### config.mk
export PLATFORM = ihp-sg13g2
export DESIGN_NAME = count_readout
export DESIGN_NICKNAME = d
export VERILOG_FILES = /design/src/rtl/count_readout_pkg.sv /design/src/rtl/readout_watchdog.sv /design/src/rtl/count_readout.sv
export SDC_FILE = /design/constraint.sdc
export NUM_CORES = 1
export LEC_CHECK = 0
export BUFFER_PORTS_ARGS = -buffer_cell sg13g2_buf_2
export CAP_MARGIN = 0
export CORE_UTILIZATION = 59
export CTS_CLUSTER_DIAMETER = 200
export DETAILED_ROUTE_END_ITERATION = 7
export GPL_ROUTABILITY_DRIVEN = 1
export PLACE_DENSITY = 0.87
export SLEW_MARGIN = 20
export SYNTH_ARGS = -nofsm -noshare
export SYNTH_HDL_FRONTEND = slang
export SYNTH_SLANG_ARGS = --single-unit
### constraint.sdc
create_clock -name clk -period 1.7 [get_ports clk]
set_input_delay 0.34 -clock clk [delete_from_list [all_inputs] [get_ports clk]]
set_output_delay 0.34 -clock clk [all_outputs]
set_load 0.02 [all_outputs]
### src/rtl/count_readout_pkg.sv
// Shared types and constants for the count_readout block: FSM states,
// register map addresses, status bit positions and byte-select helper.
package count_readout_pkg;

  localparam int unsigned NUM_CH = 4;
  localparam int unsigned CNT_W  = 16;
  localparam int unsigned DATA_W = 8;
  localparam int unsigned ADDR_W = 4;
  localparam int unsigned WD_W   = 16;

  typedef enum logic [2:0] {
    ST_IDLE    = 3'd0,
    ST_ACTIVE  = 3'd1,
    ST_CAPTURE = 3'd2,
    ST_READY   = 3'd3,
    ST_CLEAR   = 3'd4
  } state_e;

  localparam logic [ADDR_W-1:0] ADDR_CNT0_LO = 4'd0;
  localparam logic [ADDR_W-1:0] ADDR_CNT0_HI = 4'd1;
  localparam logic [ADDR_W-1:0] ADDR_CNT1_LO = 4'd2;
  localparam logic [ADDR_W-1:0] ADDR_CNT1_HI = 4'd3;
  localparam logic [ADDR_W-1:0] ADDR_CNT2_LO = 4'd4;
  localparam logic [ADDR_W-1:0] ADDR_CNT2_HI = 4'd5;
  localparam logic [ADDR_W-1:0] ADDR_CNT3_LO = 4'd6;
  localparam logic [ADDR_W-1:0] ADDR_CNT3_HI = 4'd7;
  localparam logic [ADDR_W-1:0] ADDR_STATUS  = 4'd8;
  localparam logic [ADDR_W-1:0] ADDR_ZERO    = 4'd9;

  localparam int unsigned STAT_READY   = 7;
  localparam int unsigned STAT_TIMEOUT = 6;
  localparam int unsigned STAT_OVERRUN = 5;
  localparam int unsigned STAT_RUN_LSB = 0;

  // Select the low or high byte of a 16-bit snapshot
  function automatic logic [DATA_W-1:0] cnt_byte(input logic [CNT_W-1:0] cnt,
                                                 input logic hi);
    return hi ? cnt[CNT_W-1:DATA_W] : cnt[DATA_W-1:0];
  endfunction

endpackage

### src/rtl/readout_watchdog.sv
// ACTIVE-state watchdog: counts enabled cycles, zeroed by clr, flags expiry
// when the count reaches LIMIT-1. Instantiated only with COUNT_READOUT_TIMEOUT_EN.
module readout_watchdog
  import count_readout_pkg::*;
#(
  parameter logic [WD_W-1:0] LIMIT = 16'd50000
) (
  input  logic clk,
  input  logic reset_n,
  input  logic en,
  input  logic clr,
  output logic expired
);

  logic [WD_W-1:0] r_count;

  always_ff @(posedge clk or negedge reset_n) begin
    if (!reset_n) begin
      r_count <= '0;
    end else if (clr) begin
      r_count <= '0;
    end else if (en && !expired) begin
      r_count <= r_count + WD_W'(1);
    end
  end

  // Expiry is only meaningful while counting; it drives the owner's transition
  assign expired = en && (r_count == (LIMIT - WD_W'(1)));

endmodule

### src/rtl/count_readout.sv
// Snapshot/readout controller for four channel counters with host handshake.
// Optional ACTIVE watchdog enabled by defining COUNT_READOUT_TIMEOUT_EN.
module count_readout
  import count_readout_pkg::*;
#(
  parameter logic [WD_W-1:0] TIMEOUT_CYCLES = 16'd50000
) (
  input  logic                     clk,
  input  logic                     reset_n,
  input  logic [NUM_CH-1:0]        run,
  input  logic [NUM_CH*CNT_W-1:0]  count_flat,
  input  logic                     ack,
  input  logic                     rd_req,
  input  logic [ADDR_W-1:0]        rd_addr,
  output logic [DATA_W-1:0]        rd_data,
  output logic                     rd_valid,
  output logic                     clear,
  output logic                     irq
);

  state_e                        r_state;
  state_e                        w_state_nxt;
  logic [NUM_CH-1:0][CNT_W-1:0]  r_snap;
  logic [NUM_CH-1:0]             r_run_prev;
  logic                          r_overrun;
  logic                          r_timeout;
  logic [DATA_W-1:0]             r_rd_data;
  logic                          r_rd_valid;
  logic                          r_clear;
  logic                          r_irq;

  logic                          w_wd_expired;
  logic                          w_timeout_hit;
  logic [NUM_CH-1:0]             w_run_rise;
  logic [NUM_CH-1:0]             w_zero_mask;
  logic [DATA_W-1:0]             w_status;
  logic [DATA_W-1:0]             w_rd_mux;

`ifdef COUNT_READOUT_TIMEOUT_EN
  readout_watchdog #(
    .LIMIT   (TIMEOUT_CYCLES)
  ) u_watchdog (
    .clk     (clk),
    .reset_n (reset_n),
    .en      (r_state == ST_ACTIVE),
    .clr     (r_state != ST_ACTIVE),
    .expired (w_wd_expired)
  );
`else
  logic w_unused_timeout_cfg;
  assign w_unused_timeout_cfg = ^TIMEOUT_CYCLES;
  assign w_wd_expired         = 1'b0;
`endif

  assign w_run_rise = run & ~r_run_prev;

  always_ff @(posedge clk or negedge reset_n) begin
    if (!reset_n) begin
      r_state <= ST_IDLE;
    end else begin
      r_state <= w_state_nxt;
    end
  end

  // A run-low exit always wins over a simultaneous watchdog expiry
  always_comb begin
    w_state_nxt   = r_state;
    w_timeout_hit = 1'b0;
    unique case (r_state)
      ST_IDLE: begin
        if (|run) w_state_nxt = ST_ACTIVE;
      end
      ST_ACTIVE: begin
        if (run == '0) begin
          w_state_nxt = ST_CAPTURE;
        end else if (w_wd_expired) begin
          w_state_nxt   = ST_CAPTURE;
          w_timeout_hit = 1'b1;
        end
      end
      ST_CAPTURE: w_state_nxt = ST_READY;
      ST_READY: begin
        if (ack) w_state_nxt = ST_CLEAR;
      end
      ST_CLEAR:   w_state_nxt = ST_IDLE;
      default:    w_state_nxt = ST_IDLE;
    endcase
  end

  always_comb begin
    w_status               = '0;
    w_status[STAT_READY]   = (r_state == ST_READY);
    w_status[STAT_TIMEOUT] = r_timeout;
    w_status[STAT_OVERRUN] = r_overrun;
    w_status[STAT_RUN_LSB +: NUM_CH] = run;
    for (int n = 0; n < NUM_CH; n++) begin
      w_zero_mask[n] = (r_snap[n] == '0);
    end
  end

  always_comb begin
    w_rd_mux = '0;
    case (rd_addr)
      ADDR_CNT0_LO: w_rd_mux = cnt_byte(r_snap[0], 1'b0);
      ADDR_CNT0_HI: w_rd_mux = cnt_byte(r_snap[0], 1'b1);
      ADDR_CNT1_LO: w_rd_mux = cnt_byte(r_snap[1], 1'b0);
      ADDR_CNT1_HI: w_rd_mux = cnt_byte(r_snap[1], 1'b1);
      ADDR_CNT2_LO: w_rd_mux = cnt_byte(r_snap[2], 1'b0);
      ADDR_CNT2_HI: w_rd_mux = cnt_byte(r_snap[2], 1'b1);
      ADDR_CNT3_LO: w_rd_mux = cnt_byte(r_snap[3], 1'b0);
      ADDR_CNT3_HI: w_rd_mux = cnt_byte(r_snap[3], 1'b1);
      ADDR_STATUS:  w_rd_mux = w_status;
      ADDR_ZERO:    w_rd_mux = DATA_W'(w_zero_mask);
      default:      w_rd_mux = '0;
    endcase
  end

  // Outputs follow the next state so irq/clear line up with READY/CLEAR
  always_ff @(posedge clk or negedge reset_n) begin
    if (!reset_n) begin
      r_snap     <= '0;
      r_run_prev <= '0;
      r_overrun  <= 1'b0;
      r_timeout  <= 1'b0;
      r_rd_data  <= '0;
      r_rd_valid <= 1'b0;
      r_clear    <= 1'b0;
      r_irq      <= 1'b0;
    end else begin
      r_run_prev <= run;
      r_clear    <= (w_state_nxt == ST_CLEAR);
      r_irq      <= (w_state_nxt == ST_READY);
      r_rd_valid <= rd_req;
      if (rd_req) begin
        r_rd_data <= w_rd_mux;
      end
      if (r_state == ST_CAPTURE) begin
        r_snap    <= count_flat;
        r_overrun <= 1'b0;
      end else if ((r_state == ST_READY) && (|w_run_rise)) begin
        r_overrun <= 1'b1;
      end
      if ((r_state == ST_ACTIVE) && (w_state_nxt == ST_CAPTURE)) begin
        r_timeout <= w_timeout_hit;
      end
    end
  end

  assign rd_data  = r_rd_data;
  assign rd_valid = r_rd_valid;
  assign clear    = r_clear;
  assign irq      = r_irq;

endmodule
### ihp-sg13g2_excerpts/config.mk
# Excerpt of ihp-sg13g2/config.mk
# The design's config.mk overrides what is set with ?=.
export DONT_USE_CELLS += \
sg13g2_lgcp_1 \
sg13g2_sighold \
sg13g2_slgcp_1 \
sg13g2_dfrbp_2
export MIN_ROUTING_LAYER    ?= Metal2
export MAX_ROUTING_LAYER    ?= Metal5
### ihp-sg13g2_excerpts/tech.lef
# Excerpt of ihp-sg13g2/lef/sg13g2_tech.lef
LAYER Metal1
  TYPE ROUTING ;
  DIRECTION HORIZONTAL ;
  PITCH 0.42 ;
  WIDTH 0.16 ;
END Metal1
LAYER Metal2
  TYPE ROUTING ;
  DIRECTION VERTICAL ;
  PITCH 0.48 ;
  WIDTH 0.20 ;
END Metal2
LAYER Metal3
  TYPE ROUTING ;
  DIRECTION HORIZONTAL ;
  PITCH 0.42 ;
  WIDTH 0.20 ;
END Metal3
LAYER Metal4
  TYPE ROUTING ;
  DIRECTION VERTICAL ;
  PITCH 0.48 ;
  WIDTH 0.20 ;
END Metal4
LAYER Metal5
  TYPE ROUTING ;
  DIRECTION HORIZONTAL ;
  PITCH 0.42 ;
  WIDTH 0.20 ;
END Metal5
# Excerpt of ihp-sg13g2/lef/sg13g2_stdcell.lef
SITE CoreSite
  CLASS CORE ;
  SIZE 0.48 BY 3.78 ;
END CoreSite
### ihp-sg13g2_excerpts/setRC.tcl
# Excerpt of ihp-sg13g2/setRC.tcl
# Resistance in kohm and capacitance in pF, per um of wire. Final timing uses extracted values instead.
set_layer_rc -layer Metal2 -resistance 2.53519E-03 -capacitance 1.69121E-04
set_layer_rc -layer Metal3 -resistance 1.54329E-03 -capacitance 1.82832E-04
set_layer_rc -layer Metal4 -resistance 6.31424E-04 -capacitance 1.66454E-04
set_layer_rc -layer Metal5 -resistance 6.84051E-04 -capacitance 8.57431E-05
set_wire_rc -signal -resistance 2.07259E-03 -capacitance 1.73072E-04
set_wire_rc -clock -resistance 2.48603E-03 -capacitance 1.44812E-04
### ihp-sg13g2_excerpts/cells.lib
/* Excerpt of the cell library that the flow read, with its values unchanged. Cells: for some kinds
   of gate, the type with the most instances after synthesis of the first run. It also covers part
   of the worst setup path after synthesis of the first run. Delay tables are given for some arcs of
   that path, cut to the rows and columns near its slews and loads. Of an arc's conditions, only
   those that set its delay on the path are kept. Other cells, attributes and tables are omitted. */
/* ihp-sg13g2/lib/sg13g2_stdcell_typ_1p20V_25C.lib */
library (sg13g2_stdcell_typ_1p20V_25C) {
  delay_model : table_lookup;
  capacitive_load_unit (1,pf);
  leakage_power_unit : "1pW";
  time_unit : "1ns";
  voltage_unit : "1V";
  input_threshold_pct_fall : 50;
  input_threshold_pct_rise : 50;
  nom_temperature : 25;
  nom_voltage : 1.2;
  output_threshold_pct_fall : 50;
  output_threshold_pct_rise : 50;
  slew_lower_threshold_pct_fall : 20;
  slew_lower_threshold_pct_rise : 20;
  slew_upper_threshold_pct_fall : 80;
  slew_upper_threshold_pct_rise : 80;
  operating_conditions (sg13g2_stdcell_typ_1p20V_25C) {
    process : 1;
    temperature : 25;
    voltage : 1.2;
  }
  lu_table_template (TIMING_DELAY_7x7ds1) {
    variable_1 : input_net_transition;
    variable_2 : total_output_net_capacitance;
  }
  cell (sg13g2_a21oi_1) {
    area : 9.072;
    pin (Y) {
      direction : "output";
      function : "!((A1*A2)+B1)";
      timing () {
        related_pin : "A2";
        timing_sense : negative_unate;
        timing_type : combinational;
        cell_fall (TIMING_DELAY_7x7ds1) {
          index_1 ("0.0966, 0.174, 0.3294");
          index_2 ("0.001, 0.0234");
          values ( \
            "0.0725252, 0.175583", \
            "0.0914559, 0.207923", \
            "0.117786, 0.261257" \
          );
        }
      }
    }
    pin (A1) {
      direction : "input";
      capacitance : 0.00301392;
    }
    pin (A2) {
      direction : "input";
      capacitance : 0.00304949;
    }
    pin (B1) {
      direction : "input";
      capacitance : 0.00287829;
    }
  }
  cell (sg13g2_a221oi_1) {
    area : 14.5152;
    pin (Y) {
      direction : "output";
      function : "!((A1*A2)+(B1*B2)+C1)";
      timing () {
        related_pin : "A2";
        timing_sense : negative_unate;
        timing_type : combinational;
        when : "(A1 * B1 * !B2 * !C1)";
        cell_rise (TIMING_DELAY_7x7ds1) {
          index_1 ("0.0186, 0.0966");
          index_2 ("0.001, 0.0234, 0.039");
          values ( \
            "0.118621, 0.318279, 0.455509", \
            "0.148888, 0.349803, 0.48724" \
          );
        }
      }
    }
    pin (A1) {
      direction : "input";
      capacitance : 0.00296655;
    }
    pin (A2) {
      direction : "input";
      capacitance : 0.00300247;
    }
    pin (B1) {
      direction : "input";
      capacitance : 0.00292453;
    }
    pin (B2) {
      direction : "input";
      capacitance : 0.00302059;
    }
    pin (C1) {
      direction : "input";
      capacitance : 0.0028559;
    }
  }
  cell (sg13g2_a22oi_1) {
    area : 10.8486;
    cell_leakage_power : 138.865;
    pin (Y) {
      direction : "output";
      function : "!((A1*A2)+(B1*B2))";
    }
    pin (A1) {
      direction : "input";
      capacitance : 0.00310361;
    }
    pin (A2) {
      direction : "input";
      capacitance : 0.00309569;
    }
    pin (B1) {
      direction : "input";
      capacitance : 0.00303787;
    }
    pin (B2) {
      direction : "input";
      capacitance : 0.00301539;
    }
  }
  cell (sg13g2_dfrbpq_1) {
    area : 48.9888;
    cell_leakage_power : 510.516;
    pin (Q) {
      direction : "output";
      function : "IQ";
    }
    pin (CLK) {
      direction : "input";
      capacitance : 0.00276968;
    }
    pin (D) {
      direction : "input";
      capacitance : 0.00141962;
    }
    pin (RESET_B) {
      direction : "input";
      capacitance : 0.00508666;
    }
    ff (IQ,IQN) {
      clear : "RESET_B'";
      clocked_on : "CLK";
      next_state : "D";
    }
  }
  cell (sg13g2_mux2_1) {
    area : 18.144;
    cell_leakage_power : 246.339;
    pin (X) {
      direction : "output";
      function : "(!S*A0)+(S*A1)";
      timing () {
        related_pin : "S";
        timing_sense : negative_unate;
        timing_type : combinational;
        when : "(A0 * !A1)";
        cell_fall (TIMING_DELAY_7x7ds1) {
          index_1 ("0.0186, 0.0966, 0.174");
          index_2 ("0.001, 0.0234");
          values ( \
            "0.138607, 0.204684", \
            "0.171992, 0.237997", \
            "0.193266, 0.259153" \
          );
        }
      }
    }
    pin (A0) {
      direction : "input";
      capacitance : 0.00278055;
    }
    pin (A1) {
      direction : "input";
      capacitance : 0.00288461;
    }
    pin (S) {
      direction : "input";
      capacitance : 0.00505031;
    }
  }
  cell (sg13g2_nand2_1) {
    area : 7.2576;
    cell_leakage_power : 81.2456;
    pin (Y) {
      direction : "output";
      function : "!(A*B)";
    }
    pin (A) {
      direction : "input";
      capacitance : 0.00288593;
    }
    pin (B) {
      direction : "input";
      capacitance : 0.00297812;
    }
  }
  cell (sg13g2_nor3_1) {
    area : 9.072;
    pin (Y) {
      direction : "output";
      function : "!(A+B+C)";
      timing () {
        related_pin : "B";
        timing_sense : negative_unate;
        timing_type : combinational;
        cell_fall (TIMING_DELAY_7x7ds1) {
          index_1 ("0.0186, 0.0966, 0.174, 0.3294");
          index_2 ("0.001, 0.0234");
          values ( \
            "0.0273602, 0.0768107", \
            "0.0555303, 0.123415", \
            "0.071386, 0.158705", \
            "0.0924749, 0.211859" \
          );
        }
      }
    }
    pin (A) {
      direction : "input";
      capacitance : 0.00301098;
    }
    pin (B) {
      direction : "input";
      capacitance : 0.00302226;
    }
    pin (C) {
      direction : "input";
      capacitance : 0.00289876;
    }
  }
  cell (sg13g2_nor4_1) {
    area : 10.8864;
    cell_leakage_power : 99.7618;
    pin (Y) {
      direction : "output";
      function : "!(A+B+C+D)";
      timing () {
        related_pin : "A";
        timing_sense : negative_unate;
        timing_type : combinational;
        cell_rise (TIMING_DELAY_7x7ds1) {
          index_1 ("0.0186, 0.0966");
          index_2 ("0.001, 0.0234");
          values ( \
            "0.11587, 0.382602", \
            "0.141161, 0.408673" \
          );
        }
      }
    }
    pin (A) {
      direction : "input";
      capacitance : 0.00298675;
    }
    pin (B) {
      direction : "input";
      capacitance : 0.003003;
    }
    pin (C) {
      direction : "input";
      capacitance : 0.00297233;
    }
    pin (D) {
      direction : "input";
      capacitance : 0.00283259;
    }
  }
}
# The excerpt's cells in the synthesized netlist of the first run
# lib_cell count total_area_um2
set synth_cell_usage {}
lappend synth_cell_usage {dfrbpq_1 82 4017.1}
lappend synth_cell_usage {mux2_1 76 1378.9}
lappend synth_cell_usage {nor4_1 21 228.6}
lappend synth_cell_usage {a22oi_1 18 195.3}
lappend synth_cell_usage {nand2_1 18 130.6}
lappend synth_cell_usage {a21oi_1 14 127.0}
lappend synth_cell_usage {nor3_1 6 54.4}
lappend synth_cell_usage {a221oi_1 3 43.5}
lappend synth_cell_usage {{other types (22)} 91 1066.9}
lappend synth_cell_usage {total 329 7242.4}

# Cell delays on the worst setup path before layout of the first run
# Ideal clock, no wire load.
dict set report synth_launch {
  path_kind {input -> register}
  input_arrival_ns 0.3400
}
# lib_cell arc edge_in_out input_slew_ns fanout load_cap_pF cell_delay_ns out_arrival_ns
set synth_arcs {}
lappend synth_arcs {mux2_1 S->X rise->fall 0.0000 1 0.0030 0.1364 0.4764}
lappend synth_arcs {a221oi_1 A2->Y fall->rise 0.0355 1 0.0030 0.1431 0.6195}
lappend synth_arcs {nor3_1 B->Y rise->fall 0.1081 1 0.0030 0.0643 0.6838}
lappend synth_arcs {nor4_1 A->Y fall->rise 0.0393 1 0.0031 0.1476 0.8314}
lappend synth_arcs {a21oi_1 A2->Y rise->fall 0.1165 1 0.0014 0.0794 0.9108}
dict set report synth_path_end {
  arrival_time_ns 0.9108
  required_time_ns 1.5748
  slack_ns 0.6639
}

==> impl_results.md, run 1 <==
* Yosys cell types at 30
* Max-fanout violation count at 1
* Final Setup Violations at 0
* Clock Latency Late Sink at 0.34 ns
* DR pass1 iterations at 4
* Failing checks: max-fanout violations
* Fmax at 0.8104 GHz
* Vias at 3101
* Final Worst Setup Slack at 0.4661 ns
* Starting DRT DRC Count at 200
* PD cells at 720.4 nW/um^2
* Slew headroom at 90.92%
* Synth Flop Type: dfrbpq_1
* CORE AREA at 11680 sq um
* Detailed Place HPWL at 11.66 mm
* Post-Route WL at 14.54 mm
* Flops & latches, synth at 82
* Max VDD drop at 10210 uV
* WP data required at 1.92 ns
* Final Hold Fails at 0
* Routed wire per std cell at 30.87 microns
* CTS Buf Count at 17
* Final Critical Period at 1.234 ns
* Ports at 87
* Setup crit end kind: flop
* Total clock sinks at 82
* Synth top area cells: dfrbpq_1, mux2_1, buf_8, nor4_1, a22oi_1
* Sequential element share of the synthesized area at 55.47%
* TritonCTS clock tree: done
* Hold Buf Count CTS at 0
* Most frequent cell after synthesis: dfrbpq_1
* Worst Setup Start Kind: flop
* Vias in the first global route at 3281
* Die Height at 145.8 microns
* Cts repair resizes at 0
* # rows at 28
* TNS Setup at 0 ns
* Diodes inserted at 0
* Nets at 535
* Initial antenna violation count at 0
* Setup repair bufs after CTS at 0
* Sw frac at 20.63%
* Clock Power Share at 20.3%
* First-pass GRT wire length at 22.69 mm
* Initial core utilization at 61.99%
* Net switching power at 1.256 mW
* Hold Path Class: input pin to flop
* Synthesized netlist cell count at 329
* Final slew viol count at 0
* Largest net degree at the start of global routing at 17
* Root buffer cell: buf_4
* Routed vias/inst at 6.584
* Cell Count Post-Placement at 440
* Hold_ws at 0.1142 ns
* Total power draw at 6.090 mW
* H-tree lvl count at 4
* Width of the die at 145.8 microns
* P_int at 4.833 mW
* Max cap viols at 0
* Max FO, Critical Path at 8
* Mean area per synthesized cell at 22.02 sq um
* Combinational share of power at 15.2%
* RSZ-0062 raised after global routing: false
* GR Overflow Total at 0
* Port Buf Inserts at 86
* Syn Std Cell Area at 7243 sq um
* GP Congestion at 0.5335
* Leading area contributor after synthesis: dfrbpq_1
* Share of layout cells above drive strength 1 at 25.05%
* Fin cells at 471
* Critical path arrival at 1.45 ns
* Gr usage total at 9.685%
* Yosys warns at 1
* Synth top area share at 55.47%
* Area growth, synth to finish at 16.71%
* Sequential Power Share at 64.5%
* Standby leakage power at 263.2 nW
* Fillers at 492
* Crit path kind: flop to flop
* TAP cells at 0
* Worst-Margin Slew at 0.2276 ns
* Status: finished, violations left
* Antenna-violating nets left at 0
* DRC Markers at 0
* Pre-CTS setup slack at 0.3434 ns
* Fin Clk Skew at 0.002312 ns
* Synth top cells by count: dfrbpq_1, mux2_1, nor4_1, a22oi_1, nand2_1
* CTS max path bufs at 2
* Syn Nets at 405
* Worst-path clk slew at 0.03 ns
* DIE AREA at 21260 sq um
* Final period utilization at 72.58%
[final timing paths]
| check | depth (start not counted) | start | slack [ns] | endpoint |
|---|---|---|---|---|
| hold reg to reg | 1 | clear | 0.28 | r_state[1] |
| setup / recovery | 5 | clear | 0.47 | r_snap[13] |
| setup reg to reg | 5 | clear | 0.47 | r_snap[13] |
| min in group asynchronous | 2 | reset_n | 0.35 | r_snap[45] |
| max in group asynchronous | 3 | reset_n | 1.05 | r_run_prev[1] |
| hold / removal | 1 | run[0] | 0.11 | r_run_prev[0] |
[cell usage in the layout (no fill, tap or decap), drive strengths merged]
master | synthesis | final
and3 | 1 | 1
buf | 15 | 143
nand3b | 1 | 1
nand2b | 2 | 2
nor2 | 11 | 11
and2 | 9 | 9
inv | 13 | 27
a22oi | 18 | 18
nor4 | 21 | 21
a21o | 1 | 1
mux4 | 2 | 2
nor2b | 10 | 10
mux2 | 76 | 76
nor3 | 6 | 6
dfrbpq | 82 | 82
and4 | 1 | 1
nand4 | 1 | 1
a21oi | 14 | 14
or2 | 4 | 4
o21ai | 8 | 8
nand2 | 18 | 18
a221oi | 3 | 3
nand3 | 12 | 12
[cell type report]
type                    instances  area (sq um)  share of cell area (%)
multi-input cells             219          2811                   33.25
inverters                      13         72.58                  0.8586
clock inverters                14         76.20                  0.9015
repair buffers                126          1085                   12.84
clock buffers                  17         391.9                   4.636
flip-flops and latches         82          4017                   47.52
[per-stage QoR]
stage / utilization [%] / cell area, sq um
after floorplan: - / 7243
after global placement: 68.34 / 7985
after detailed placement: 68.34 / 7985
after CTS: 72.34 / 8453
after global routing: 72.34 / 8453
final: 72.34 / 8453
[worst max-delay path, stage by stage (launching register included)]
cell and delay [ns]:
dfrbpq_1 0.19, nand2b_2 0.15, nor2_2 0.18, buf_1 0.14, buf_1 0.22, mux2_1 0.22
[routing by layer]
| metal | part of all wire [%] | up-vias | wire length, microns | track usage, % |
|---|---|---|---|---|
| Metal5 | 0.13 | - | 19 | 0 |
| Metal4 | 6.0 | 4 | 878 | 0.1732 |
| Metal2 | 51 | 1416 | 7360 | 24.78 |
| Metal1 | - | 1547 | - | - |
| Metal3 | 43 | 134 | 6281 | 14.98 |
[state kept, by name, indices dropped and copies added, names as in the netlist]
signal and count:
r_state 2, r_overrun 1, r_run_prev 4, rd_data 8, rd_valid 1, irq 1
clear 1, r_snap 64
[cells by family after synthesis]
group / count (synthesis) / synth area share [%]
AND/OR/NAND/NOR: 97 / 12.48
flip-flops: 82 / 55.47
buffers and inverters: 28 / 5.737
AO/OA/AOI/OAI: 44 / 6.229
multiplexers: 78 / 20.09
[power by group through the flow]
stage	logic (mW)	registers, mW	clock network [mW]
floorplan	0.678	3.78	0
CTS	0.917	3.94	1.25
global placement	0.886	3.94	0
detailed placement	0.907	3.96	0
finish	0.926	3.93	1.24
global route	1.01	4.00	1.34
(Power assumes the default switching activity.)
==> run 2: changes to the inputs <==
- ABC_AREA: not set -> 1
- CORE_UTILIZATION: 59 -> 56
- PLACE_DENSITY: 0.87 -> 0.82
- clock period: 1.7 -> 1.2 ns (I/O delays scaled with it)
==> run 2 against run 1 <==
Effect of this change: the flow still finishes with violations (max-fanout violations); first-iteration DRC count decreased by 1.0%; die area rose by 9.5%; sequential power grew 40%; clock power increased by 43%; clock skew hardly changed; highest routed layer unchanged; flip-flop and latch count unchanged; cell area increased by 6.7%; synthesized cell count is 30% higher; sequential share of layout area fell by 3.0 points; hold slack got worse by 0.039 ns.
==> impl_results.md, run 2 <==
* Status: finished, violations left
* Failing checks: max-fanout violations
* Die Height at 152.6 microns
* Width of the die at 152.6 microns
* Mean area per synthesized cell at 18.14 sq um
* Leading area contributor after synthesis: dfrbpq_1
* Synth top area cells: dfrbpq_1, mux2_1, nand3_1, nor2_1, nand2_1
* Routed wire per std cell at 27.30 microns
* Most frequent cell after synthesis: dfrbpq_1
* Starting DRT DRC Count at 198
* DR WL Metal3 at 6.894 mm
* Sequential element share of the synthesized area at 51.87%
* Setup crit start: clear
* RSZ-0062 raised after global routing: false
* CTS Buf Count at 17
* Diodes inserted at 0
* WL Metal4 at 587 microns
* Gr usage total at 9.284%
* H-tree lvl count at 4
* WHS Endpoint: clear
* Share of layout cells above drive strength 1 at 26.40%
* Max-fanout violation count at 1
* Fin Clk Skew at 0.002394 ns
* Reg2reg end: r_snap[7]
* TNS Setup at 0 ns
* Final slew viol count at 0
* CP Buf/Inv Count at 4
* Fin cells at 572
* Cell Count Post-Placement at 537
* Metal2 GRT Util at 23.63%
* GR Util Metal3 at 14.60%
* Detailed Place HPWL at 12.53 mm
* Hold path depth at 3
* R2R Path Start: clear
* Standby leakage power at 328.3 nW
* DIE AREA at 23290 sq um
* Final Critical Period at 1.101 ns
* Area growth, synth to finish at 16.52%
* Max cap viols at 0
* Setup crit end kind: flop
* Post-Route WL at 15.61 mm
* Critical path arrival at 1.32 ns
* CP top delay family: buffers and inverters
* Max VDD drop at 10720 uV
* GR peak layer: Metal2
* Ports at 87
* Yosys warns at 1
* Flops & latches, synth at 82
* HP Start: ack
* Fmax at 0.9086 GHz
* Clock Latency Late Sink at 0.33 ns
* Largest register FFs at 64
* Yosys cell types at 24
* Largest net degree at the start of global routing at 17
* Largest stage delay on the critical path at 0.21 ns
* Routed vias/inst at 5.909
* GR Overflow Total at 0
* Root buffer cell: buf_4
* Commonest non-fill, non-tap cell in the layout: buf_2
* Fin util at 67.94%
* Syn Nets at 503
* Final Setup Violations at 0
* Synth top cells by count: dfrbpq_1, nor2_1, nand2_1, mux2_1, nand3_1
* First-pass GRT wire length at 24.13 mm
* R2R cell count at 7
* WP data required at 1.42 ns
* Crit path kind: flop to flop
* TAP cells at 0
* Max FO, Critical Path at 8
* Fillers at 626
* Final period utilization at 91.71%
* R2R setup slack at 0.1 ns
* Synthesized netlist cell count at 427
* Port Buf Inserts at 86
* Vias in the first global route at 3582
* Worst-path cell chain: inv_2 > nand2_2 > nor2_2 > buf_8 > buf_2 > buf_1 > mux2_1
* Total clock sinks at 82
* GP Congestion at 0.5027
* DR pass1 iterations at 4
* Most frequent cells in the layout: buf_2, dfrbpq_1, nor2_1
* Synth Flop Type: dfrbpq_1
* TritonCTS clock tree: done
* Metal2 wire length at 8.113 mm
* Slew headroom at 90.92%
* DRC Markers at 0
* Vias at 3380
* Final Hold Fails at 0
* PD cells at 951.7 nW/um^2
* CTS max path bufs at 2
* Hold Path Class: input pin to flop
* # rows at 30
* CP max-delay cell: buf_1
* Antenna-violating nets left at 0
* Cts repair resizes at 0
* Worst-path clk slew at 0.04 ns
* Worst-Margin Slew at 0.2276 ns
* Worst Setup Start Kind: flop
* Initial antenna violation count at 0
* Synth top area share at 51.87%
* CORE AREA at 13280 sq um
* Syn Std Cell Area at 7744 sq um
* Metal4 usage at 0%
* Initial core utilization at 58.31%
* Largest register by flop count: r_snap
* Nets at 636
==> run 2: cell types whose count changed after synthesis, sizes merged, moves of 4 or more <==
cell,delta
inv,+6
and2,-8
a21oi,-9
nor4,-20
or2,-4
a22oi,-17
mux2,-15
nor2,+73
nand2,+56
nand3,+47
==> run 2: per-stage QoR <==
step	power, mW	area (sq um)	hold slack, ns	worst slack, ns
6_report	8.587	9023	0.07547	0.09945
5_1_grt	8.973	9023	0.05549	0.01294
4_1_cts	8.597	8958	0.004205	0.09526
3_5_place_dp	6.816	8490	0.2899	0.05676
3_3_place_gp	6.752	8475	0.2873	0.1100
2_1_floorplan	6.279	7744	0.2617	0.2773
==> run 2: layer usage <==
metal | vias up | share of wire, %
Metal3 | 100 | 44
Metal1 | 1759 | -
Metal2 | 1519 | 52
Metal4 | 2 | 3.8
Metal5 | - | 0.11
==> run 2: worst reg2reg max path: cells and delay by family (launching register included) <==
kind	cells	stage delay (ns)
AND/OR/NAND/NOR	2	0.15
buffers and inverters	4	0.44
flip-flops	1	0.18
multiplexers	1	0.21
==> run 2: final cells by class <==
type	count	area [sq um]	share of cell area, %
clock buffers	17	391.9	4.343
clock inverters	14	76.20	0.8446
inverters	19	112.5	1.247
multi-input cells	308	3173	35.17
flip-flops and latches	82	4017	44.52
repair buffers	132	1252	13.87
==> run 2: kinds of logic after synthesis <==
| kind of cell | synth area share [%] |
|---|---|
| buf+inv | 7.146 |
| flops | 51.87 |
| mux | 14.29 |
| compound gates | 1.382 |
| simple gates | 25.30 |
==> run 2: power by group <==
group	total (mW)	switching, mW	internal, mW
registers	5.52	0.543	4.98
logic	1.29	0.542	0.751
clock network	1.77	0.734	1.04
==> run 2: timing repair <==
item	4_1_cts	5_1_grt
setup buffers	0	0
endpoints found under the setup margin	0	0
hold buffers	0	4
hold endpoints to repair	0	4
==> run 2: worst max path at each step <==
stage	slack (ns)	cells past startpoint	end
finish	0.1	7	r_snap[7]
global route	0.01	7	r_snap[7]
CTS	0.1	7	r_snap[7]
detailed placement	0.06	10	rd_data[6]
global placement	0.11	10	rd_data[6]
floorplan	0.28	7	r_snap[37]
